This run uses the ASAP7 PDK with modified .lib files. The gates' delay, capacitance and power values were changed, so the results differ from those of the original ASAP7. The other PDK files (.lef, .gds, wire RC) are unchanged.

[src/rtl/store_req_unit.sv]
// -----------------------------------------------------------------------------
// store_req_unit
//
// Store-side bus master for the MEM stage. It takes a store (sb/sh/sw), checks
// its alignment, and builds the byte enables and lane-aligned write data. It
// then issues one write request on the data bus with a req/ack handshake. A
// request that gets no acknowledge within TIMEOUT cycles is aborted.
//
// Ports:
//   clk        in   system clock, rising edge
//   reset      in   asynchronous, active-low reset
//   st_valid   in   store request present this cycle
//   st_type    in   2'b00 none, 2'b01 sb, 2'b10 sh, 2'b11 sw
//   st_addr    in   byte address of the store
//   st_wdata   in   register data (low byte / halfword used for sb / sh)
//   st_ready   out  unit can accept a request (IDLE decode)
//   st_done    out  one-cycle pulse when the bus acknowledges the write
//   exc_ades   out  one-cycle pulse on a misaligned store
//   exc_addr   out  faulting address, held until the next exception
//   bus_err    out  one-cycle pulse on timeout abort
//   m_req      out  write request to the bus
//   m_addr     out  word address of the store
//   m_byteen   out  byte enables
//   m_wdata    out  lane-aligned write data
//   m_ack      in   bus write acknowledge
// -----------------------------------------------------------------------------
module store_req_unit #(
    parameter int TIMEOUT = 16,
    parameter int CNT_W   = 5
) (
    input  logic        clk,
    input  logic        reset,
    input  logic        st_valid,
    input  logic [1:0]  st_type,
    input  logic [31:0] st_addr,
    input  logic [31:0] st_wdata,
    output logic        st_ready,
    output logic        st_done,
    output logic        exc_ades,
    output logic [31:0] exc_addr,
    output logic        bus_err,
    output logic        m_req,
    output logic [31:0] m_addr,
    output logic [3:0]  m_byteen,
    output logic [31:0] m_wdata,
    input  logic        m_ack
);

    typedef enum logic {
        IDLE = 1'b0,
        BUSY = 1'b1
    } state_t;

    localparam logic [1:0] ST_SB = 2'b01;
    localparam logic [1:0] ST_SH = 2'b10;
    localparam logic [1:0] ST_SW = 2'b11;

    localparam logic [CNT_W-1:0] CNT_LAST = CNT_W'(TIMEOUT - 1);

    // Byte enables for an aligned store.
    function automatic logic [3:0] calc_byteen(input logic [1:0] typ,
                                               input logic [1:0] a);
        logic [3:0] be;
        be = 4'b0000;
        case (typ)
            ST_SB:   be = 4'b0001 << a;
            ST_SH:   be = a[1] ? 4'b1100 : 4'b0011;
            ST_SW:   be = 4'b1111;
            default: be = 4'b0000;
        endcase
        return be;
    endfunction

    // Write data moved into its byte lane(s); unused lanes are zero.
    function automatic logic [31:0] calc_wdata(input logic [1:0]  typ,
                                               input logic [1:0]  a,
                                               input logic [31:0] d);
        logic [31:0] wd;
        wd = 32'd0;
        case (typ)
            ST_SB:   wd = {24'd0, d[7:0]} << {a, 3'b000};
            ST_SH:   wd = a[1] ? {d[15:0], 16'd0} : {16'd0, d[15:0]};
            ST_SW:   wd = d;
            default: wd = 32'd0;
        endcase
        return wd;
    endfunction

    state_t           state_q,    state_d;
    logic [CNT_W-1:0] cnt_q,      cnt_d;
    logic             m_req_q,    m_req_d;
    logic [31:0]      m_addr_q,   m_addr_d;
    logic [3:0]       m_byteen_q, m_byteen_d;
    logic [31:0]      m_wdata_q,  m_wdata_d;
    logic             st_done_q,  st_done_d;
    logic             exc_ades_q, exc_ades_d;
    logic [31:0]      exc_addr_q, exc_addr_d;
    logic             bus_err_q,  bus_err_d;

    logic accept;
    logic misalign;

    assign accept   = (state_q == IDLE) && st_valid && (st_type != 2'b00);
    assign misalign = ((st_type == ST_SH) && st_addr[0]) ||
                      ((st_type == ST_SW) && (st_addr[1:0] != 2'b00));

    always_comb begin
        state_d    = state_q;
        cnt_d      = cnt_q;
        m_req_d    = m_req_q;
        m_addr_d   = m_addr_q;
        m_byteen_d = m_byteen_q;
        m_wdata_d  = m_wdata_q;
        st_done_d  = 1'b0;
        exc_ades_d = 1'b0;
        exc_addr_d = exc_addr_q;
        bus_err_d  = 1'b0;

        case (state_q)
            IDLE: begin
                // m_ack is deliberately not looked at here.
                if (accept) begin
                    if (misalign) begin
                        // Bus outputs keep their previous values on a fault.
                        exc_ades_d = 1'b1;
                        exc_addr_d = st_addr;
                    end else begin
                        state_d    = BUSY;
                        cnt_d      = '0;
                        m_req_d    = 1'b1;
                        m_addr_d   = {st_addr[31:2], 2'b00};
                        m_byteen_d = calc_byteen(st_type, st_addr[1:0]);
                        m_wdata_d  = calc_wdata(st_type, st_addr[1:0], st_wdata);
                    end
                end
            end
            BUSY: begin
                // Acknowledge takes priority over the timeout limit.
                if (m_ack) begin
                    state_d    = IDLE;
                    m_req_d    = 1'b0;
                    m_byteen_d = 4'b0000;
                    st_done_d  = 1'b1;
                end else if (cnt_q == CNT_LAST) begin
                    state_d    = IDLE;
                    m_req_d    = 1'b0;
                    m_byteen_d = 4'b0000;
                    bus_err_d  = 1'b1;
                end else begin
                    cnt_d = cnt_q + 1'b1;
                end
            end
            default: state_d = IDLE;
        endcase
    end

    always_ff @(posedge clk or negedge reset) begin
        if (!reset) begin
            state_q    <= IDLE;
            cnt_q      <= '0;
            m_req_q    <= 1'b0;
            m_addr_q   <= 32'd0;
            m_byteen_q <= 4'b0000;
            m_wdata_q  <= 32'd0;
            st_done_q  <= 1'b0;
            exc_ades_q <= 1'b0;
            exc_addr_q <= 32'd0;
            bus_err_q  <= 1'b0;
        end else begin
            state_q    <= state_d;
            cnt_q      <= cnt_d;
            m_req_q    <= m_req_d;
            m_addr_q   <= m_addr_d;
            m_byteen_q <= m_byteen_d;
            m_wdata_q  <= m_wdata_d;
            st_done_q  <= st_done_d;
            exc_ades_q <= exc_ades_d;
            exc_addr_q <= exc_addr_d;
            bus_err_q  <= bus_err_d;
        end
    end

    assign st_ready = (state_q == IDLE);
    assign st_done  = st_done_q;
    assign exc_ades = exc_ades_q;
    assign exc_addr = exc_addr_q;
    assign bus_err  = bus_err_q;
    assign m_req    = m_req_q;
    assign m_addr   = m_addr_q;
    assign m_byteen = m_byteen_q;
    assign m_wdata  = m_wdata_q;

endmodule

[config.mk]
export PLATFORM = asap7
export DESIGN_NAME = store_req_unit
export DESIGN_NICKNAME = d
export VERILOG_FILES = /design/src/rtl/store_req_unit.sv
export SDC_FILE = /design/constraint.sdc
export NUM_CORES = 1
export LEC_CHECK = 0
export ABC_AREA = 1
export BC_NLDM_LIB_FILES = /design/modified/asap7sc7p5t_AO_RVT_FF_nldm_211120.lib /design/modified/asap7sc7p5t_INVBUF_RVT_FF_nldm_220122.lib /design/modified/asap7sc7p5t_OA_RVT_FF_nldm_211120.lib /design/modified/asap7sc7p5t_SIMPLE_RVT_FF_nldm_211120.lib /design/modified/asap7sc7p5t_SEQ_RVT_FF_nldm_220123.lib
export BUFFER_PORTS_ARGS = -buffer_cell BUFx2_ASAP7_75t_R
export CORE_MARGIN = 1
export CORE_UTILIZATION = 51
export CORNER = BC
export CTS_CLUSTER_SIZE = 28
export DETAILED_ROUTE_END_ITERATION = 12
export GPL_ROUTABILITY_DRIVEN = 1
export PLACE_DENSITY = 0.9
export REMOVE_ABC_BUFFERS = 1
export SETUP_SLACK_MARGIN = 2.0
export SKIP_CTS_REPAIR_TIMING = 1
export SLEW_MARGIN = 15
export SYNTH_ARGS = -nofsm -noshare
export SYNTH_HDL_FRONTEND = slang
export SYNTH_SLANG_ARGS = --single-unit
[constraint.sdc]
# times in ps, capacitances in fF
create_clock -name clk -period 150 [get_ports clk]
set_clock_uncertainty 15 [all_clocks]
set_input_delay 7.5 -clock clk [delete_from_list [all_inputs] [get_ports clk]]
set_output_delay 7.5 -clock clk [all_outputs]
set_load 5 [all_outputs]
[asap7_excerpts/config.mk]
# From asap7/config.mk (excerpt)
# The design's config.mk overrides what is set with ?=.
export DONT_USE_CELLS          = *x1p*_ASAP7* *xp*_ASAP7*
export DONT_USE_CELLS          += SDF* ICG*
export IO_PLACER_H             ?= M4
export IO_PLACER_V             ?= M5
export PLACE_DENSITY ?= 0.60
export MIN_ROUTING_LAYER       ?= M2
export MIN_CLK_ROUTING_LAYER   ?= M4
export MAX_ROUTING_LAYER       ?= M7
[asap7_excerpts/tech.lef]
# From asap7/lef/asap7_tech_1x_201209.lef (excerpt)
LAYER M2
  TYPE ROUTING ;
  DIRECTION HORIZONTAL ;
  WIDTH 0.018 ;
  PITCH 0.045 0.036 ;
END M2
LAYER M3
  TYPE ROUTING ;
  DIRECTION VERTICAL ;
  PITCH 0.036 ;
  WIDTH 0.018 ;
END M3
LAYER M4
  TYPE ROUTING ;
  DIRECTION HORIZONTAL ;
  PITCH 0.048 ;
  WIDTH 0.024 ;
END M4
LAYER M5
  TYPE ROUTING ;
  DIRECTION VERTICAL ;
  PITCH 0.048 ;
  WIDTH 0.024 ;
END M5
LAYER M6
  TYPE ROUTING ;
  DIRECTION HORIZONTAL ;
  PITCH 0.064 ;
  WIDTH 0.032 ;
END M6
LAYER M7
  TYPE ROUTING ;
  DIRECTION VERTICAL ;
  PITCH 0.064 ;
  WIDTH 0.032 ;
  TYPE ROUTING ;
  DIRECTION VERTICAL ;
END M7
# From asap7/lef/asap7sc7p5t_28_R_1x_220121a.lef (excerpt)
SITE asap7sc7p5t
  CLASS CORE ;
  SIZE 0.054 BY 0.270 ;
END asap7sc7p5t
[asap7_excerpts/setRC.tcl]
# From asap7/setRC.tcl (excerpt)
# Resistance in kohm and capacitance in fF, per um of wire. Final timing uses extracted values instead.
set_layer_rc -layer M2 -resistance 4.62311E-02 -capacitance 1.84542E-01
set_layer_rc -layer M3 -resistance 3.63251E-02 -capacitance 1.53955E-01
set_layer_rc -layer M4 -resistance 2.03083E-02 -capacitance 1.89434E-01
set_layer_rc -layer M5 -resistance 1.93005E-02 -capacitance 1.71593E-01
set_layer_rc -layer M6 -resistance 1.18619E-02 -capacitance 1.76146E-01
set_layer_rc -layer M7 -resistance 1.25311E-02 -capacitance 1.47030E-01
set_wire_rc -signal -resistance 3.23151E-02 -capacitance 1.73323E-01
set_wire_rc -clock -resistance 5.13971E-02 -capacitance 1.44549E-01
[asap7_excerpts/modified/cells.lib]
/* modified .lib: these are not the original PDK's values */
/* An excerpt, not the whole library; the values are the modified ones that the flow read. It holds,
   for a selection of cell families, the type with the most total area after synthesis of run 1. It
   also covers part of the worst setup path after layout of run 1. Delay tables are given for some
   arcs of that path, cut to the rows and columns near its slews and loads. Where several tables fit
   an arc's edges, the slowest sets its delay; tables that set no delay on this path are left out.
   The other tables are samples, cut to their first index points. Units and nominal conditions, the
   same in each file, are given once. Other cells, attributes and tables are omitted. */
/* /design/modified/asap7sc7p5t_AO_RVT_FF_nldm_211120.lib (modified) */
library (asap7sc7p5t_AO_RVT_FF_nldm_211120) {
  delay_model : table_lookup;
  capacitive_load_unit (1,ff);
  leakage_power_unit : "1pW";
  time_unit : "1ps";
  voltage_unit : "1V";
  nom_voltage : 0.77;
  lu_table_template (delay_template_7x7_x1) {
    variable_1 : input_net_transition;
    variable_2 : total_output_net_capacitance;
  }
  cell (AOI21x1_ASAP7_75t_R) {
    area : 0.11664;
    leakage_power () {
      value : 85.6402;
    }
    pin (Y) {
      direction : output;
      function : "(!A1 * !B) + (!A2 * !B)";
      timing () {
        related_pin : "B";
        timing_sense : negative_unate;
        timing_type : combinational;
        when : "(A1 * !A2)";
        cell_fall (delay_template_7x7_x1) {
          index_1 ("5, 10");
          index_2 ("2.88, 5.76");
          values ( \
            "6.38102, 9.89681", \
            "7.44531, 11.0196" \
          );
        }
      }
    }
    pin (A1) {
      direction : input;
      capacitance : 0.905047;
    }
    pin (A2) {
      direction : input;
      capacitance : 0.795532;
    }
    pin (B) {
      direction : input;
      capacitance : 0.906383;
    }
  }
}
/* /design/modified/asap7sc7p5t_INVBUF_RVT_FF_nldm_220122.lib (modified) */
library (asap7sc7p5t_INVBUF_RVT_FF_nldm_211120) {
  lu_table_template (delay_template_7x7_x1) {
    variable_1 : input_net_transition;
    variable_2 : total_output_net_capacitance;
  }
  cell (BUFx2_ASAP7_75t_R) {
    area : 0.0729;
    leakage_power () {
      value : 57.4059;
    }
    pin (Y) {
      direction : output;
      function : "A";
    }
    pin (A) {
      direction : input;
      capacitance : 0.536649;
    }
  }
  cell (BUFx6f_ASAP7_75t_R) {
    area : 0.1458;
    pin (Y) {
      direction : output;
      function : "A";
      timing () {
        related_pin : "A";
        timing_sense : positive_unate;
        timing_type : combinational;
        cell_rise (delay_template_7x7_x1) {
          index_1 ("20, 40, 80");
          index_2 ("11.52, 23.04, 46.08");
          values ( \
            "17.3345, 22.0548, 31.1432", \
            "20.4616, 25.1803, 34.3123", \
            "24.5582, 29.2843, 38.3061" \
          );
        }
      }
    }
    pin (A) {
      direction : input;
      capacitance : 1.23984;
    }
  }
  cell (INVx1_ASAP7_75t_R) {
    area : 0.04374;
    leakage_power () {
      value : 35.8778;
    }
    pin (Y) {
      direction : output;
      function : "!A";
      timing () {
        related_pin : "A";
        timing_sense : negative_unate;
        timing_type : combinational;
        cell_rise (delay_template_7x7_x1) {
          index_1 ("5, 10, 20");
          index_2 ("0.72, 1.44");
          values ( \
            "4.99362, 6.89237", \
            "6.41468, 8.50924", \
            "8.42575, 11.208" \
          );
        }
      }
    }
    pin (A) {
      direction : input;
      capacitance : 0.676879;
    }
  }
}
/* /design/modified/asap7sc7p5t_OA_RVT_FF_nldm_211120.lib (modified) */
library (asap7sc7p5t_OA_RVT_FF_nldm_211120) {
  lu_table_template (delay_template_7x7_x1) {
    variable_1 : input_net_transition;
    variable_2 : total_output_net_capacitance;
  }
  power_lut_template (power_template_7x7_x1) {
    variable_1 : input_transition_time;
    variable_2 : total_output_net_capacitance;
  }
  cell (OA21x2_ASAP7_75t_R) {
    area : 0.10206;
    leakage_power () {
      value : 119.577;
    }
    pin (Y) {
      direction : output;
      function : "(A1 * B) + (A2 * B)";
      timing () {
        related_pin : "A2";
        timing_sense : positive_unate;
        timing_type : combinational;
        cell_rise (delay_template_7x7_x1) {
          index_1 ("20, 40");
          index_2 ("1.44, 2.88, 5.76");
          values ( \
            "11.7845, 13.3292, 15.9938", \
            "14.0596, 15.6447, 18.351" \
          );
        }
      }
      internal_power () {
        related_pin : "B";
        when : "(!A1 * A2)";
        rise_power (power_template_7x7_x1) {
          index_1 ("5, 10");
          index_2 ("1.44, 2.88");
          values ( \
            "0.163614, 0.171186", \
            "0.159168, 0.166237" \
          );
        }
      }
    }
    pin (A1) {
      direction : input;
      capacitance : 0.426666;
    }
    pin (A2) {
      direction : input;
      capacitance : 0.447458;
    }
    pin (B) {
      direction : input;
      capacitance : 0.439061;
    }
  }
}
/* /design/modified/asap7sc7p5t_SIMPLE_RVT_FF_nldm_211120.lib (modified) */
library (asap7sc7p5t_SIMPLE_RVT_FF_nldm_250407) {
  lu_table_template (delay_template_7x7) {
    variable_1 : input_net_transition;
    variable_2 : total_output_net_capacitance;
  }
  power_lut_template (power_template_7x7) {
    variable_1 : input_transition_time;
    variable_2 : total_output_net_capacitance;
  }
  cell (AND3x1_ASAP7_75t_R) {
    area : 0.08748;
    cell_leakage_power : 61.903;
    leakage_power () {
      value : 61.903;
    }
    pin (Y) {
      direction : output;
      function : "(A * B * C)";
      timing () {
        related_pin : "A";
        timing_sense : positive_unate;
        timing_type : combinational;
        cell_rise (delay_template_7x7) {
          index_1 ("5, 10");
          index_2 ("0.72, 1.44");
          values ( \
            "10.5827, 12.3027", \
            "11.4264, 13.1368" \
          );
        }
      }
    }
    pin (A) {
      direction : input;
      capacitance : 0.535724;
    }
    pin (B) {
      direction : input;
      capacitance : 0.502207;
    }
    pin (C) {
      direction : input;
      capacitance : 0.529242;
    }
  }
  cell (NAND2x1_ASAP7_75t_R) {
    area : 0.08748;
    cell_leakage_power : 102.232;
    leakage_power () {
      value : 102.232;
    }
    pin (Y) {
      direction : output;
      function : "(!A) + (!B)";
      internal_power () {
        related_pin : "B";
        rise_power (power_template_7x7) {
          index_1 ("5, 10, 20");
          index_2 ("0.72, 1.44");
          values ( \
            "0.173525, 0.189719", \
            "0.158265, 0.172315", \
            "0.15287, 0.161275" \
          );
        }
      }
    }
    pin (A) {
      direction : input;
      capacitance : 1.04661;
    }
    pin (B) {
      direction : input;
      capacitance : 1.04813;
    }
  }
  cell (NAND2x2_ASAP7_75t_R) {
    area : 0.1458;
    pin (Y) {
      direction : output;
      function : "(!A) + (!B)";
      timing () {
        related_pin : "A";
        timing_sense : negative_unate;
        timing_type : combinational;
        cell_rise (delay_template_7x7) {
          index_1 ("10, 20");
          index_2 ("11.52, 23.04, 46.08");
          values ( \
            "13.3654, 22.2448, 39.9424", \
            "15.3787, 24.2753, 41.9807" \
          );
        }
      }
    }
    pin (A) {
      direction : input;
      capacitance : 2.03612;
    }
    pin (B) {
      direction : input;
      capacitance : 2.15511;
    }
  }
  cell (NOR2x1_ASAP7_75t_R) {
    area : 0.08748;
    cell_leakage_power : 55.5062;
    leakage_power () {
      value : 55.5062;
    }
    pin (Y) {
      direction : output;
      function : "(!A * !B)";
      timing () {
        related_pin : "A";
        timing_sense : negative_unate;
        timing_type : combinational;
        cell_rise (delay_template_7x7) {
          index_1 ("5, 10, 20");
          index_2 ("0.72, 1.44, 2.88");
          values ( \
            "5.69748, 7.28375, 10.3863", \
            "6.72087, 8.35777, 11.4758", \
            "8.03932, 9.99096, 13.4556" \
          );
        }
      }
    }
    pin (A) {
      direction : input;
      capacitance : 0.795291;
    }
    pin (B) {
      direction : input;
      capacitance : 0.806059;
    }
  }
  cell (OR2x2_ASAP7_75t_R) {
    area : 0.08748;
    cell_leakage_power : 153.791;
    leakage_power () {
      value : 153.791;
    }
    pin (Y) {
      direction : output;
      function : "(A) + (B)";
      timing () {
        related_pin : "A";
        timing_sense : positive_unate;
        timing_type : combinational;
        cell_rise (delay_template_7x7) {
          index_1 ("5, 10, 20");
          index_2 ("1.44, 2.88, 5.76");
          values ( \
            "7.99887, 9.31784, 11.643", \
            "8.87286, 10.1884, 12.5179", \
            "10.5201, 11.8356, 14.1589" \
          );
        }
      }
    }
    pin (A) {
      direction : input;
      capacitance : 0.407624;
    }
    pin (B) {
      direction : input;
      capacitance : 0.40615;
    }
  }
  cell (TIEHIx1_ASAP7_75t_R) {
    area : 0.04374;
    cell_leakage_power : 0.873494;
    leakage_power () {
      value : 0.873494;
    }
    pin (H) {
      direction : output;
      function : "1";
    }
  }
}
/* /design/modified/asap7sc7p5t_SEQ_RVT_FF_nldm_220123.lib (modified) */
library (asap7sc7p5t_SEQ_RVT_FF_nldm_220123) {
  lu_table_template (delay_template_7x7) {
    variable_1 : input_net_transition;
    variable_2 : total_output_net_capacitance;
  }
  power_lut_template (passive_power_template_7x1) {
    variable_1 : input_transition_time;
  }
  cell (DFFASRHQNx1_ASAP7_75t_R) {
    area : 0.37908;
    leakage_power () {
      value : 163.977;
    }
    pin (QN) {
      direction : output;
      function : "IQN";
      timing () {
        related_pin : "CLK";
        timing_sense : non_unate;
        timing_type : rising_edge;
        cell_fall (delay_template_7x7) {
          index_1 ("20, 40");
          index_2 ("1.44, 2.88");
          values ( \
            "40.7442, 46.5002", \
            "44.5178, 50.2654" \
          );
        }
      }
    }
    pin (CLK) {
      direction : input;
      capacitance : 0.49812;
      internal_power () {
        when : "(!D * !RESETN * !SETN * !QN)";
        rise_power (passive_power_template_7x1) {
          index_1 ("5, 10");
          values ( \
            "0.284325, 0.280211" \
          );
        }
      }
    }
    pin (D) {
      direction : input;
      capacitance : 0.617195;
    }
    pin (RESETN) {
      direction : input;
      capacitance : 0.79488;
    }
    pin (SETN) {
      direction : input;
      capacitance : 1.15282;
    }
    ff (IQN,IQNN) {
      clear : "!SETN";
      clocked_on : "CLK";
      next_state : "!D";
      preset : "!RESETN";
    }
  }
}
# results with the modified .lib
After elaboration in Yosys (flattened, before gate mapping):

Cells that the tools add are included.

* register bits: 108
* bits of input ports: 70
* logic and storage cells: 67

* $add $sub $neg: 1
* equal/unequal tests: 9
* shift operators: 2
* multiplexer cells: 32
* bitwise logic cells: 2
* reduce and logical (&&, ||, !) cells: 11

Operators by type and width (count)
* $pmux W32 S3: 1
* $mux W32: 1
* $shl A8 B5 Y32: 1
* $mux W4: 5
* $mux W5: 4
* $mux W1: 16
* $pmux W4 S3: 1
* $pmux W5 S2: 1
* $reduce_and A3 Y1: 3
* $pmux W4 S2: 1
* $ne A2 B2 Y1 const B: 3
* $add A5 B1 Y5 const B: 1
* $eq A5 B4 Y1 const B: 1
* $eq A2 B2 Y1 const B: 2
* $logic_and A1 B1 Y1: 4
* $pmux W1 S2: 2
* $reduce_and A4 Y1: 1
* $reduce_bool A2 Y1: 2
* $shl A1 B2 Y4 const A: 1
* $ne A3 B2 Y1 const B: 1
* $eq A2 B1 Y1 const B: 1
* $ne A2 B1 Y1 const B: 1
* $not A1 Y1: 2
* $logic_or A1 B1 Y1: 1

Depth between registers and ports, before layout:

Gate-level depths: netlist of run 1.

* depth after elaboration: 6
* mapped depth: 7

Worst setup path after synthesis of run 1:

No wires, ideal clock.

* path type: reg-to-reg
* from: register state_q
* to: register m_addr_q[30] (netlist: m_addr[30])
* library setup time: 13.1 ps
* data arrival time: 129.6 ps
* path slack: -7.7 ps
* cell stages (with the launch flop): 7
* period minus slack after synthesis: 157.7 ps
* cell sequence: DFFASRHQNx1 > NAND2x1 > AOI21x1 > NAND2x2 > BUFx12f > BUFx4f > OA21x2

* word-level cells in the longest chain between the ends: 4

RTL lines
* from (decl): line 89 `state_t state_q, state_d;`
* from (signal assigned): line 170 `state_q <= state_d;`
* $not A1 Y1 (no line) *
* $logic_and A1 B1 Y1 (2 in series): line 103 `assign accept = (state_q == IDLE) && st_valid && (st_type != 2'b00);`
* $reduce_and A3 Y1 (no line) *
* to (signal assigned): line 173 `m_addr_q <= m_addr_d;`
* to (decl): line 92 `logic [31:0] m_addr_q, m_addr_d;`

Every way passes the cells marked *; elsewhere a longest branch is shown, timed or not.
A chain may end at the register's enable or synchronous reset.

Final worst setup path of run 1:

* from: register state_q
* to: register m_addr_q[4] (netlist: m_addr[4])

The elaborated chain is that of the path after synthesis.

The excerpt's cells in the synthesized netlist of run 1:

Instances and area
* DFFASRHQNx1: count 108, total area 40.941 µm²
* NAND2x1: count 140, total area 12.247 µm²
* OA21x2: count 64, total area 6.532 µm²
* INVx1: count 128, total area 5.599 µm²
* AOI21x1: count 16, total area 1.866 µm²
* AND3x1: count 16, total area 1.400 µm²
* BUFx2: count 15, total area 1.094 µm²
* BUFx6f: count 7, total area 1.021 µm²
* NOR2x1: count 8, total area 0.700 µm²
* NAND2x2: count 2, total area 0.292 µm²
* OR2x2: count 2, total area 0.175 µm²
* TIEHIx1: count 1, total area 0.044 µm²
* other types (13): count 81, total area 9.564 µm²
* total: count 588, total area 81.473 µm²

Slew, load and delay along the final worst setup path of run 1:

Loads are pin plus wire capacitance. Wire resistance can move a delay away from a plain table lookup.

* path type: reg-to-reg
* clock arrival at the launching flip-flop: 42.8 ps

Arc by arc
* DFFASRHQNx1: timing arc CLK -> QN, transitions rise -> fall, input wire delay 0.0 ps, slew at the input 20.9 ps, output load 1.77 fF, cell delay 42.2 ps, arrival at the output 85.0 ps
* NAND2x1: timing arc A -> Y, transitions fall -> rise, input wire delay 0.1 ps, slew at the input 19.3 ps, output load 1.03 fF, cell delay 7.6 ps, arrival at the output 92.7 ps
* AOI21x1: timing arc B -> Y, transitions rise -> fall, input wire delay 0.1 ps, slew at the input 8.0 ps, output load 4.63 fF, cell delay 9.1 ps, arrival at the output 101.8 ps
* NAND2x2: timing arc A -> Y, transitions fall -> rise, input wire delay 0.3 ps, slew at the input 18.3 ps, output load 17.43 fF, cell delay 17.4 ps, arrival at the output 119.5 ps
* BUFx6f: timing arc A -> Y, transitions rise -> rise, input wire delay 5.5 ps, slew at the input 39.7 ps, output load 16.17 fF, cell delay 20.7 ps, arrival at the output 145.8 ps
* OA21x2: timing arc A2 -> Y, transitions rise -> rise, input wire delay 4.1 ps, slew at the input 22.7 ps, output load 0.88 fF, cell delay 11.5 ps, arrival at the output 161.3 ps

* data arrival time: 161.4 ps
* data required time: 166.1 ps
* path slack: 4.8 ps

# results with the modified .lib
==> out/metrics.json, run 1 <==
{
  "detail_route.first_pass.iterations": {"value": 4},
  "failing_checks": {"value": "hold timing"},
  "grt_pass1_vias": {"value": 5591},
  "hold_path.class": {"value": "in2reg"},
  "cts_tree": {"value": "done"},
  "n_fill_cell": {"value": 646},
  "synth_ff_type": {"value": "DFFASRHQNx1_ASAP7_75t_R"},
  "netlist_top_cells_area": {"value": "DFFASRHQNx1_ASAP7_75t_R 50%, NAND2x1_ASAP7_75t_R 15%, OA21x2_ASAP7_75t_R 8.0%"},
  "clk_transition_reported_paths": {"value": 21, "unit": "ps"},
  "cp_data_required_time": {"value": 166, "unit": "ps"},
  "seq_power_share": {"value": 39.0, "unit": "%"},
  "ioPinCount": {"value": 175},
  "number_of_remaining_drc_errors": {"value": 0},
  "worst_hold_slack": {"value": -40.88, "unit": "ps"},
  "crit_start": {"value": "state_q$_DFF_PN0_"},
  "timing_worst_slew_pin_value": {"value": 66.38, "unit": "ps"},
  "internal_power": {"value": 1.690, "unit": "mW"},
  "die_w": {"value": 14.64, "unit": "um"},
  "ys_async_sr_fraction": {"value": 100.0, "unit": "%"},
  "r2r_cells": {"value": 5},
  "relSlewSlack": {"value": 79.25, "unit": "%"},
  "maximum_vdd_drop": {"value": 9.482, "unit": "mV"},
  "clock_path_buffers": {"value": 2},
  "synth.yosys.seq_area_share": {"value": 50.25, "unit": "%"},
  "die_height": {"value": 14.64, "unit": "um"},
  "placedInstanceArea": {"value": 101.2, "unit": "um^2"},
  "clockPowerShare": {"value": 16.9, "unit": "%"},
  "source_to_sink_clock_delay_at_the_later_pin_of_the_worst_skew_pair": {"value": 43, "unit": "ps"},
  "netlist-cell-type-count": {"value": 25},
  "final_cell_area": {"value": 117.8, "unit": "um^2"},
  "power.share.combinational": {"value": 44.1, "unit": "%"},
  "grt_setup_unrepaired": {"value": "false"},
  "internal_reg_to_reg_setup_slack": {"value": 5, "unit": "ps"},
  "synth_warnings": {"value": 1},
  "grt_usage": {"value": 10.02, "unit": "%"},
  "worst_r2r_dst": {"value": "m_addr[4]$_DFFE_PN0P_"},
  "crit_type": {"value": "reg2reg"},
  "drt_iter0_markers": {"value": 167},
  "synth_area": {"value": 81.47, "unit": "um^2"},
  "endpoint_kind": {"value": "flop"},
  "drv_cap": {"value": 0},
  "wl_m2": {"value": 694, "unit": "um"},
  "worstPathArrival": {"value": 161, "unit": "ps"},
  "avgViaCountPerCell": {"value": 6.120},
  "global_route.overflow_total": {"value": 0},
  "root_buffer": {"value": "BUFx4_ASAP7_75t_R"},
  "power.static_leakage": {"value": 54.59, "unit": "nW"},
  "syn-mean-instance-area": {"value": 0.1386, "unit": "um^2"},
  "global_route.usage.m3": {"value": 19.06, "unit": "%"},
  "antenna_cells_inserted": {"value": 0},
  "power_density": {"value": 27000, "unit": "nW/um^2"},
  "dp_hpwl": {"value": 1367, "unit": "um"},
  "grtUsagem2": {"value": 23.09, "unit": "%"},
  "worstSetupStartpointType": {"value": "flop"},
  "yosys.area.top_type_share": {"value": 50.25, "unit": "%"},
  "gp_routability_congestion": {"value": 0.5828},
  "critical_path.slowest_cell": {"value": "DFFASRHQNx1_ASAP7_75t_R"},
  "p_sw_share": {"value": 46.89, "unit": "%"},
  "largest_net_degree_at_the_start_of_global_routing": {"value": 29},
  "yosys.area.top_type": {"value": "DFFASRHQNx1_ASAP7_75t_R"},
  "fin_setup_tns": {"value": 0, "unit": "ps"},
  "layout_min_cycle_time": {"value": 145.2, "unit": "ps"},
  "period_share": {"value": 96.83, "unit": "%"},
  "rows": {"value": 46},
  "post-synth-top-count-cell": {"value": "NAND2x1_ASAP7_75t_R"},
  "synth_seq_cells": {"value": 108},
  "final_core_utilization": {"value": 75.41, "unit": "%"},
  "crit_path_max_incr_delay": {"value": 42, "unit": "ps"},
  "htree_num_levels": {"value": 3},
  "via_count": {"value": 7148},
  "synth.top_cells.by_count": {"value": "140 x NAND2x1_ASAP7_75t_R, 128 x INVx1_ASAP7_75t_R, 108 x DFFASRHQNx1_ASAP7_75t_R"},
  "start_util": {"value": 52.14, "unit": "%"},
  "routed-wl-m4": {"value": 298, "unit": "um"},
  "final-max-slew-violation-count": {"value": 0},
  "run_status": {"value": "finished, violations left"},
  "nNetsFinal": {"value": 1141},
  "worst-path-max-fanout": {"value": 18},
  "io_buffers": {"value": 172},
  "cell_count_after_synthesis": {"value": 588},
  "timing.rr.start": {"value": "state_q$_DFF_PN0_"},
  "flow.area_growth_from_synthesis": {"value": 44.63, "unit": "%"},
  "m3RoutedLength": {"value": 1081, "unit": "um"},
  "fmax": {"value": 6.885, "unit": "GHz"},
  "count_of_endpoints_failing_hold_in_the_final_timing_report": {"value": 107},
  "average_detailed_routed_wire_length_per_instance": {"value": 1.844, "unit": "um"},
  "setup_viol": {"value": 0},
  "busiest_grt_layer": {"value": "M2"},
  "cts-buffers-inserted": {"value": 9},
  "grt_util_m4": {"value": 4.392, "unit": "%"},
  "routed_wl": {"value": 2154, "unit": "um"},
  "clock-sinks": {"value": 108},
  "grt_pass1_wl": {"value": 2742, "unit": "um"},
  "critPathCapture": {"value": "m_addr[4]$_DFFE_PN0P_"},
  "core-area": {"value": 156.3, "unit": "um^2"},
  "floorplan.die_area": {"value": 214.3, "unit": "um^2"},
  "layout-drive-gt1-share": {"value": 44.70, "unit": "%"},
  "final_antenna_net_count": {"value": 0},
  "worstPathCellList": {"value": "NAND2x1 > AOI21x1 > NAND2x2 > BUFx6f > OA21x2"},
  "netSwitchingPower": {"value": 1.491, "unit": "mW"}
}
[area by class of cell]
class	count	area, um^2	share of cell area (%)
Clock buffer	10	1.356	1.151
Clock inverter	6	0.9185	0.7795
Inverter	129	5.657	4.801
Multi-Input combinational cell	321	31.94	27.11
Sequential cell	108	40.94	34.74
Tap cell	92	2.683	2.277
Tie cell	110	4.811	4.083
Timing Repair Buffer	392	29.52	25.06
[stage by stage]
stage	worst slack [ps]	hold WS [ps]	total power [mW]	cells
after floorplan	-58.15	-22.88	2.174	668
after global placement	14.87	2.133	2.521	955
after detailed placement	12.70	2.318	2.539	955
after CTS	4.866	-46.00	3.059	971
after global routing	2.507	-42.18	3.287	1168
final	4.754	-40.88	3.181	1168
[how the worst min path moves through the flow]
stage,from,end,cells past startpoint
floorplan,reset,bus_err$_DFF_PN0_,0
global placement,reset,exc_addr[4]$_DFFE_PN0P_,1
detailed placement,reset,m_addr[4]$_DFFE_PN0P_,1
CTS,st_wdata[15],m_wdata[15]$_DFFE_PN0P_,3
global route,st_wdata[0],m_wdata[0]$_DFFE_PN0P_,3
finish,st_wdata[0],m_wdata[0]$_DFFE_PN0P_,3
[kinds of logic after synthesis]
group,count (synthesis),share of synthesized area (%)
AOI/OAI and AO/OA,141,19.26
buffers and inverters,157,10.43
DFF,108,50.25
other,2,0.1074
and+or+nand+nor,180,19.95
[worst max-delay path, delay by kind of cell, from the launching register on]
kind	cells	cell delay, ps
AOI/OAI and AO/OA	2	21
buffers and inverters	1	21
DFF	1	42
and+or+nand+nor	2	25
[layer usage]
layer / vias to the layer above / share of wire, %
M7: - / 0
M6: 0 / 0
M5: 0 / 3.7
M4: 88 / 14
M3: 624 / 50
M2: 3797 / 32
M1: 2639 / -
[state kept, by name, summed over array words and instances (netlist names)]
| signal | count |
|---|---|
| cnt_q | 5 |
| st_done | 1 |
| m_byteen | 4 |
| state_q | 1 |
| m_req | 1 |
| exc_addr | 32 |
| bus_err | 1 |
| m_wdata | 32 |
| exc_ades | 1 |
| m_addr | 30 |
[layout by cell type, fill, tap and decap left out, drive strengths merged]
master | netlist | layout
NOR2 | 8 | 8
CKINVDC | 0 | 2
DFFASRHQN | 108 | 108
OR4 | 1 | 1
OA21 | 64 | 64
BUF | 28 | 402
AND4 | 1 | 1
AOI22 | 8 | 8
NAND3 | 5 | 5
AND3 | 16 | 16
OR2 | 2 | 2
AO21 | 2 | 2
AOI21 | 16 | 16
TIELO | 1 | 2
OR3 | 1 | 1
NAND2 | 142 | 142
AND2 | 4 | 4
TIEHI | 1 | 108
INV | 129 | 133
OAI21 | 51 | 51
[power groups by stage]
stage / Sequential (mW) / Combinational, mW / Clock, mW
2_1_floorplan: 1.23 / 0.939 / 0
3_3_place_gp: 1.25 / 1.27 / 0
3_5_place_dp: 1.25 / 1.29 / 0
4_1_cts: 1.23 / 1.29 / 0.539
5_1_grt: 1.25 / 1.46 / 0.573
6_report: 1.24 / 1.40 / 0.537
No activity file was read; power rests on OpenSTA's default activity.
==> run 2: changes to the inputs <==
Settings changed: HOLD_SLACK_MARGIN set to 15.0, SLEW_MARGIN 15 to unset.
# results with the modified .lib
==> out/metrics.json, run 2 (same netlist as run 1, synthesis figures left out) <==
{
  "fmax": {"value": 6.825, "unit": "GHz", "change": "was 6.885 GHz"},
  "die_w": {"value": 14.64, "unit": "um", "change": "unchanged"},
  "clock_path_buffers": {"value": 2, "change": "unchanged"},
  "internal_reg_to_reg_setup_slack": {"value": 3, "unit": "ps", "change": "was 5 ps"},
  "power.share.combinational": {"value": 44.0, "unit": "%", "change": "was 44.1%"},
  "layout-drive-gt1-share": {"value": 44.86, "unit": "%", "change": "was 44.70%"},
  "cp_data_required_time": {"value": 166, "unit": "ps", "change": "about the same"},
  "final_antenna_net_count": {"value": 0, "change": "unchanged"},
  "critical_path.slowest_cell": {"value": "DFFASRHQNx1_ASAP7_75t_R", "change": "unchanged"},
  "io_buffers": {"value": 172, "change": "unchanged"},
  "drv_cap": {"value": 0, "change": "unchanged"},
  "core-area": {"value": 156.3, "unit": "um^2", "change": "unchanged"},
  "layout.cells.most_common_list": {"value": "370 x BUFx2_ASAP7_75t_R, 140 x NAND2x1_ASAP7_75t_R, 128 x INVx1_ASAP7_75t_R", "change": "was 367 x BUFx2_ASAP7_75t_R, 140 x NAND2x1_ASAP7_75t_R, 128 x INVx1_ASAP7_75t_R"},
  "failing_checks": {"value": "hold timing", "change": "unchanged"},
  "critPathBufInv": {"value": 1, "change": "unchanged"},
  "layout_min_cycle_time": {"value": 146.5, "unit": "ps", "change": "was 145.2 ps"},
  "ioPinCount": {"value": 175, "change": "unchanged"},
  "antenna_cells_inserted": {"value": 0, "change": "unchanged"},
  "clock-sinks": {"value": 108, "change": "unchanged"},
  "start_util": {"value": 52.14, "unit": "%", "change": "unchanged"},
  "average_detailed_routed_wire_length_per_instance": {"value": 1.839, "unit": "um", "change": "was 1.844 um"},
  "crit_type": {"value": "reg2reg", "change": "unchanged"},
  "cpLargestDelayFamily": {"value": "flip-flops", "change": "unchanged"},
  "via_count": {"value": 7207, "change": "was 7148"},
  "grt_pass1_vias": {"value": 5591, "change": "unchanged"},
  "path_depth": {"value": 5, "change": "unchanged"},
  "final_critical_path_setup_slack": {"value": 3.490, "unit": "ps", "change": "was 4.754 ps"},
  "root_buffer": {"value": "BUFx4_ASAP7_75t_R", "change": "unchanged"},
  "p_sw_share": {"value": 46.86, "unit": "%", "change": "was 46.89%"},
  "routed-wl-m4": {"value": 306, "unit": "um", "change": "was 298 um"},
  "gp_routability_congestion": {"value": 0.5828, "change": "unchanged"},
  "number_of_remaining_drc_errors": {"value": 0, "change": "unchanged"},
  "cts-buffers-inserted": {"value": 9, "change": "unchanged"},
  "count_of_endpoints_failing_hold_in_the_final_timing_report": {"value": 215, "change": "was 107"},
  "global_route.overflow_total": {"value": 0, "change": "unchanged"},
  "busiest_grt_layer": {"value": "M2", "change": "unchanged"},
  "flow.area_growth_from_synthesis": {"value": 44.90, "unit": "%", "change": "was 44.63%"},
  "r2r_cells": {"value": 5, "change": "unchanged"},
  "dp_hpwl": {"value": 1367, "unit": "um", "change": "unchanged"},
  "grt_setup_unrepaired": {"value": "false", "change": "unchanged"},
  "hold_path.class": {"value": "in2async", "change": "was in2reg"},
  "dp_cells": {"value": 955, "change": "unchanged"},
  "floorplan.die_area": {"value": 214.3, "unit": "um^2", "change": "unchanged"},
  "timing.rr.start": {"value": "state_q$_DFF_PN0_", "change": "unchanged"},
  "critPathCapture": {"value": "m_addr[16]$_DFFE_PN0P_", "change": "was m_addr[4]$_DFFE_PN0P_"},
  "n_fill_cell": {"value": 640, "change": "was 646"},
  "worst_hold_slack": {"value": -46.02, "unit": "ps", "change": "was -40.88 ps"},
  "avgViaCountPerCell": {"value": 6.155, "change": "was 6.120"},
  "rows": {"value": 46, "change": "unchanged"},
  "final_cell_area": {"value": 118.1, "unit": "um^2", "change": "was 117.8 um^2"},
  "internal_power": {"value": 1.687, "unit": "mW", "change": "was 1.690 mW"},
  "grtUsagem2": {"value": 23.09, "unit": "%", "change": "unchanged"},
  "setup_viol": {"value": 0, "change": "unchanged"},
  "worstSetupStartpointType": {"value": "flop", "change": "unchanged"},
  "source_to_sink_clock_delay_at_the_later_pin_of_the_worst_skew_pair": {"value": 43, "unit": "ps", "change": "about the same"},
  "worstPathCellList": {"value": "NAND2x1 > AOI21x1 > NAND2x2 > BUFx6f > OA21x2", "change": "unchanged"},
  "netSwitchingPower": {"value": 1.488, "unit": "mW", "change": "was 1.491 mW"},
  "worstPathArrival": {"value": 162, "unit": "ps", "change": "was 161 ps"},
  "run_status": {"value": "finished, violations left", "change": "unchanged"},
  "cts_tree": {"value": "done", "change": "unchanged"},
  "htree_num_levels": {"value": 3, "change": "unchanged"},
  "routed_wl": {"value": 2154, "unit": "um", "change": "unchanged"},
  "power_density": {"value": 26890, "unit": "nW/um^2", "change": "was 27000 nW/um^2"},
  "period_share": {"value": 97.67, "unit": "%", "change": "was 96.83%"},
  "clk_transition_reported_paths": {"value": 21, "unit": "ps", "change": "about the same"},
  "grt_pass1_wl": {"value": 2742, "unit": "um", "change": "unchanged"},
  "power.static_leakage": {"value": 54.65, "unit": "nW", "change": "was 54.59 nW"},
  "m3RoutedLength": {"value": 1085, "unit": "um", "change": "was 1081 um"},
  "die_height": {"value": 14.64, "unit": "um", "change": "unchanged"},
  "maximum_vdd_drop": {"value": 10.00, "unit": "mV", "change": "was 9.482 mV"},
  "pre_cts_ws": {"value": 12.70, "unit": "ps", "change": "unchanged"},
  "nNetsFinal": {"value": 1144, "change": "was 1141"},
  "detail_route.first_pass.iterations": {"value": 3, "change": "was 4"},
  "final-max-slew-violation-count": {"value": 0, "change": "unchanged"},
  "global_route.usage.m3": {"value": 19.06, "unit": "%", "change": "unchanged"},
  "crit_start": {"value": "state_q$_DFF_PN0_", "change": "unchanged"},
  "placedInstanceArea": {"value": 101.2, "unit": "um^2", "change": "unchanged"},
  "worst-path-max-fanout": {"value": 18, "change": "unchanged"},
  "clockPowerShare": {"value": 17.0, "unit": "%", "change": "was 16.9%"},
  "crit_path_max_incr_delay": {"value": 42, "unit": "ps", "change": "about the same"},
  "timing_worst_slew_pin_value": {"value": 66.01, "unit": "ps", "change": "was 66.38 ps"},
  "drt_iter0_markers": {"value": 119, "change": "was 167"},
  "largest_net_degree_at_the_start_of_global_routing": {"value": 29, "change": "unchanged"},
  "wl_m2": {"value": 685, "unit": "um", "change": "was 694 um"},
  "endpoint_kind": {"value": "flop", "change": "unchanged"},
  "grt_util_m4": {"value": 4.392, "unit": "%", "change": "unchanged"},
  "layout.cells.most_common": {"value": "BUFx2_ASAP7_75t_R", "change": "unchanged"},
  "worst_r2r_dst": {"value": "m_addr[16]$_DFFE_PN0P_", "change": "was m_addr[4]$_DFFE_PN0P_"},
  "grt_usage": {"value": 10.02, "unit": "%", "change": "unchanged"},
  "relSlewSlack": {"value": 79.37, "unit": "%", "change": "was 79.25%"},
  "seq_power_share": {"value": 39.0, "unit": "%", "change": "about the same"},
  "final-instance-count-excl-fill": {"value": 1171, "change": "was 1168"}
}
## run 2: worst min path at each step
stage                       from                      end  slack, ps  cells past startpoint
global placement           reset  exc_addr[4]$_DFFE_PN0P_          2                      1
CTS                 st_wdata[15]  m_wdata[15]$_DFFE_PN0P_        -46                      3
detailed placement         reset    m_addr[4]$_DFFE_PN0P_          2                      1
finish                     reset   m_addr[13]$_DFFE_PN0P_        -46                      1
floorplan                  reset        bus_err$_DFF_PN0_        -23                      0
global route               reset    m_addr[4]$_DFFE_PN0P_        -47                      1
## run 2: per-layer routing
metal / part of all wire, % / up-vias
M2: 32 / 3829
M3: 50 / 644
M6: 0 / 0
M1: - / 2645
M5: 3.5 / 0
M7: 0 / -
M4: 14 / 89
## run 2: final cells by class
class	count	area [um^2]	area share, %
clock buffer	10	1.356	1.149
tap	92	2.683	2.272
sequential	108	40.94	34.68
multi-input combinational	321	31.94	27.06
inverter	129	5.657	4.792
tie	110	4.811	4.076
timing repair buffer	395	29.74	25.19
clock inverter	6	0.9185	0.7781
## run 2: power groups by stage
stage	Clock, mW	Sequential [mW]	Combinational [mW]
global placement	0	1.25	1.27
global route	0.573	1.25	1.46
floorplan	0	1.23	0.939
finish	0.539	1.24	1.40
detailed placement	0	1.25	1.29
CTS	0.539	1.23	1.29
## run 2: worst register-to-register path, delay by kind of cell (launching register included)
family          cells  stage delay (ps)
flops               1               42
simple gates        2               26
compound gates      2               26
buf+inv             1               25
## run 2: per-stage QoR
stage               util (%)  power [mW]  TNS [ps]  hold WS (ps)
floorplan                  -       2.174     -5514        -22.88
CTS                    66.20       3.059         0        -46.00
detailed placement     64.74       2.539         0         2.318
global placement       64.74       2.521         0         2.133
global route           75.55       3.280         0        -47.28
finish                 75.55       3.175         0        -46.02
==> run 3: changes to the inputs <==
Clock period 150 ps to 180 ps, I/O delays scaled along.
# results with the modified .lib
==> out/metrics.json, run 3 (same netlist as run 1, synthesis figures left out) <==
{
  "rows": {"value": 46, "change": "unchanged"},
  "clock-sinks": {"value": 108, "change": "unchanged"},
  "period_share": {"value": 88.06, "unit": "%", "change": "was 97.67%"},
  "hold_end": {"value": "m_wdata[14]$_DFFE_PN0P_"},
  "layout-drive-gt1-share": {"value": 44.03, "unit": "%", "change": "was 44.86%"},
  "worstPathArrival": {"value": 175, "unit": "ps", "change": "was 162 ps"},
  "m3RoutedLength": {"value": 1056, "unit": "um", "change": "was 1085 um"},
  "fin_setup_tns": {"value": 0, "unit": "ps", "change": "unchanged"},
  "placedInstanceArea": {"value": 99.86, "unit": "um^2", "change": "was 101.2 um^2"},
  "cts-buffers-inserted": {"value": 9, "change": "unchanged"},
  "wl_m2": {"value": 684, "unit": "um", "change": "was 685 um"},
  "design_power_total": {"value": 2.684, "unit": "mW", "change": "was 3.175 mW"},
  "endpoint_kind": {"value": "flop", "change": "unchanged"},
  "depth_of_the_worst_hold_timing_path": {"value": 3},
  "final_antenna_net_count": {"value": 0, "change": "unchanged"},
  "worst_r2r_dst": {"value": "exc_addr[10]$_DFFE_PN0P_", "change": "was m_addr[16]$_DFFE_PN0P_"},
  "core-area": {"value": 156.3, "unit": "um^2", "change": "unchanged"},
  "internal_reg_to_reg_setup_slack": {"value": 21, "unit": "ps", "change": "was 3 ps"},
  "relSlewSlack": {"value": 64.16, "unit": "%", "change": "was 79.37%"},
  "r2r_cells": {"value": 7, "change": "was 5"},
  "ioPinCount": {"value": 175, "change": "unchanged"},
  "area.sequential": {"value": 40.94, "unit": "um^2", "change": "unchanged"},
  "htree_num_levels": {"value": 3, "change": "unchanged"},
  "setup_viol": {"value": 0, "change": "unchanged"},
  "flow.area_growth_from_synthesis": {"value": 42.39, "unit": "%", "change": "was 44.90%"},
  "fmax": {"value": 6.309, "unit": "GHz", "change": "was 6.825 GHz"},
  "maximum_vdd_drop": {"value": 6.132, "unit": "mV", "change": "was 10.00 mV"},
  "largest_net_degree_at_the_start_of_global_routing": {"value": 68, "change": "was 29"},
  "gp_routability_congestion": {"value": 0.5736, "change": "was 0.5828"},
  "crit_type": {"value": "reg2reg", "change": "unchanged"},
  "layout.cells.most_common": {"value": "BUFx2_ASAP7_75t_R", "change": "unchanged"},
  "start_util": {"value": 52.14, "unit": "%", "change": "unchanged"},
  "layout.cells.most_common_list": {"value": "367 x BUFx2_ASAP7_75t_R, 140 x NAND2x1_ASAP7_75t_R, 128 x INVx1_ASAP7_75t_R", "change": "was 370 x BUFx2_ASAP7_75t_R, 140 x NAND2x1_ASAP7_75t_R, 128 x INVx1_ASAP7_75t_R"},
  "clk_transition_reported_paths": {"value": 20, "unit": "ps", "change": "was 21 ps"},
  "via_count": {"value": 7050, "change": "was 7207"},
  "number_of_remaining_drc_errors": {"value": 0, "change": "unchanged"},
  "nNetsFinal": {"value": 1128, "change": "was 1144"},
  "die_height": {"value": 14.64, "unit": "um", "change": "unchanged"},
  "failing_checks": {"value": "hold timing", "change": "unchanged"},
  "io_buffers": {"value": 172, "change": "unchanged"},
  "worstSetupStartpointType": {"value": "flop", "change": "unchanged"},
  "clock_path_buffers": {"value": 2, "change": "unchanged"},
  "grt_pass1_wl": {"value": 2706, "unit": "um", "change": "was 2742 um"},
  "timing.rr.start": {"value": "state_q$_DFF_PN0_", "change": "unchanged"},
  "global_route.overflow_total": {"value": 0, "change": "unchanged"},
  "avgViaCountPerCell": {"value": 6.104, "change": "was 6.155"},
  "grt_setup_unrepaired": {"value": "false", "change": "unchanged"},
  "root_buffer": {"value": "BUFx4_ASAP7_75t_R", "change": "unchanged"},
  "drv_cap": {"value": 0, "change": "unchanged"},
  "routed_wl": {"value": 2142, "unit": "um", "change": "was 2154 um"},
  "final_cell_area": {"value": 116.0, "unit": "um^2", "change": "was 118.1 um^2"},
  "worst_hold_slack": {"value": -43.24, "unit": "ps", "change": "was -46.02 ps"},
  "worstHoldStart": {"value": "st_wdata[14]"},
  "worst-path-max-fanout": {"value": 53, "change": "was 18"},
  "cts_tree": {"value": "done", "change": "unchanged"},
  "antenna_cells_inserted": {"value": 0, "change": "unchanged"},
  "detail_route.first_pass.iterations": {"value": 3, "change": "unchanged"},
  "final-max-slew-violation-count": {"value": 0, "change": "unchanged"},
  "timing_worst_slew_pin_value": {"value": 114.7, "unit": "ps", "change": "was 66.01 ps"},
  "power_density": {"value": 23140, "unit": "nW/um^2", "change": "was 26890 nW/um^2"},
  "power.static_leakage": {"value": 53.63, "unit": "nW", "change": "was 54.65 nW"},
  "grt_pass1_vias": {"value": 5501, "change": "was 5591"},
  "routed-wl-m4": {"value": 322, "unit": "um", "change": "was 306 um"},
  "drt_iter0_markers": {"value": 157, "change": "was 119"},
  "average_detailed_routed_wire_length_per_instance": {"value": 1.855, "unit": "um", "change": "was 1.839 um"},
  "cp_data_required_time": {"value": 197, "unit": "ps", "change": "was 166 ps"},
  "layout_min_cycle_time": {"value": 158.5, "unit": "ps", "change": "was 146.5 ps"},
  "count_of_endpoints_failing_hold_in_the_final_timing_report": {"value": 75, "change": "was 215"},
  "source_to_sink_clock_delay_at_the_later_pin_of_the_worst_skew_pair": {"value": 43, "unit": "ps", "change": "about the same"},
  "floorplan.die_area": {"value": 214.3, "unit": "um^2", "change": "unchanged"},
  "final_core_utilization": {"value": 74.24, "unit": "%", "change": "was 75.55%"},
  "dp_hpwl": {"value": 1311, "unit": "um", "change": "was 1367 um"},
  "grt_usage": {"value": 9.889, "unit": "%", "change": "was 10.02%"},
  "die_w": {"value": 14.64, "unit": "um", "change": "unchanged"},
  "n_fill_cell": {"value": 682, "change": "was 640"},
  "run_status": {"value": "finished, violations left", "change": "unchanged"},
  "multiInputGateArea": {"value": 31.94, "unit": "um^2", "change": "unchanged"},
  "hold_path.class": {"value": "in2reg", "change": "was in2async"}
}
-- run 3: critical path: stages, from the launching register on --
cell and delay, ps:
DFFASRHQNx1_ASAP7_75t_R 42, NAND2x1_ASAP7_75t_R 5, AOI21x1_ASAP7_75t_R 12, NAND2x1_ASAP7_75t_R 7, BUFx6f_ASAP7_75t_R 20, NAND2x1_ASAP7_75t_R 10, OA21x2_ASAP7_75t_R 10, BUFx2_ASAP7_75t_R 12
-- run 3: where the power goes --
part	switching (mW)	leakage [nW]	internal [mW]
logic	0.794	41.6	0.403
registers	0.142	10.8	0.891
clock network	0.315	1.21	0.139
total	1.25	53.6	1.43
-- run 3: worst max-delay path by stage --
stage / start / endpoint / slack (ps) / depth (start not counted)
after floorplan: state_q$_DFF_PN0_ / exc_addr[0]$_DFFE_PN0P_ / -28 / 4
after global placement: st_type[0] / m_addr[2]$_DFFE_PN0P_ / 36 / 7
after detailed placement: st_type[0] / m_wdata[23]$_DFFE_PN0P_ / 33 / 7
after CTS: state_q$_DFF_PN0_ / m_wdata[23]$_DFFE_PN0P_ / 34 / 6
after global routing: state_q$_DFF_PN0_ / m_addr[8]$_DFFE_PN0P_ / 18 / 6
final: state_q$_DFF_PN0_ / exc_addr[10]$_DFFE_PN0P_ / 21 / 7
-- run 3: through the flow --
step / worst slack, ps / std cells / hold WS [ps]
final: 21.49 / 1155 / -43.24
after global routing: 17.81 / 1155 / -45.16
after CTS: 33.90 / 960 / -54.79
after detailed placement: 32.50 / 944 / -0.7145
after global placement: 36.30 / 944 / -0.8117
after floorplan: -28.15 / 668 / -21.38
-- run 3: final cells by class --
type	instances	share of cell area, %
Clock buffer	11	1.269
Clock inverter	5	0.4022
Inverter	129	4.876
Multi-Input combinational cell	321	27.54
Sequential cell	108	35.29
Tap cell	92	2.312
Tie cell	110	4.147
Timing Repair Buffer	379	24.17
-- run 3: routing by layer --
layer / share of wire (%) / global-route usage (%)
M2: 32 / 23.65
M3: 49 / 18.13
M4: 15 / 3.853
M5: 3.5 / 3.433
M6: 0.14 / 0
M7: 0 / 0
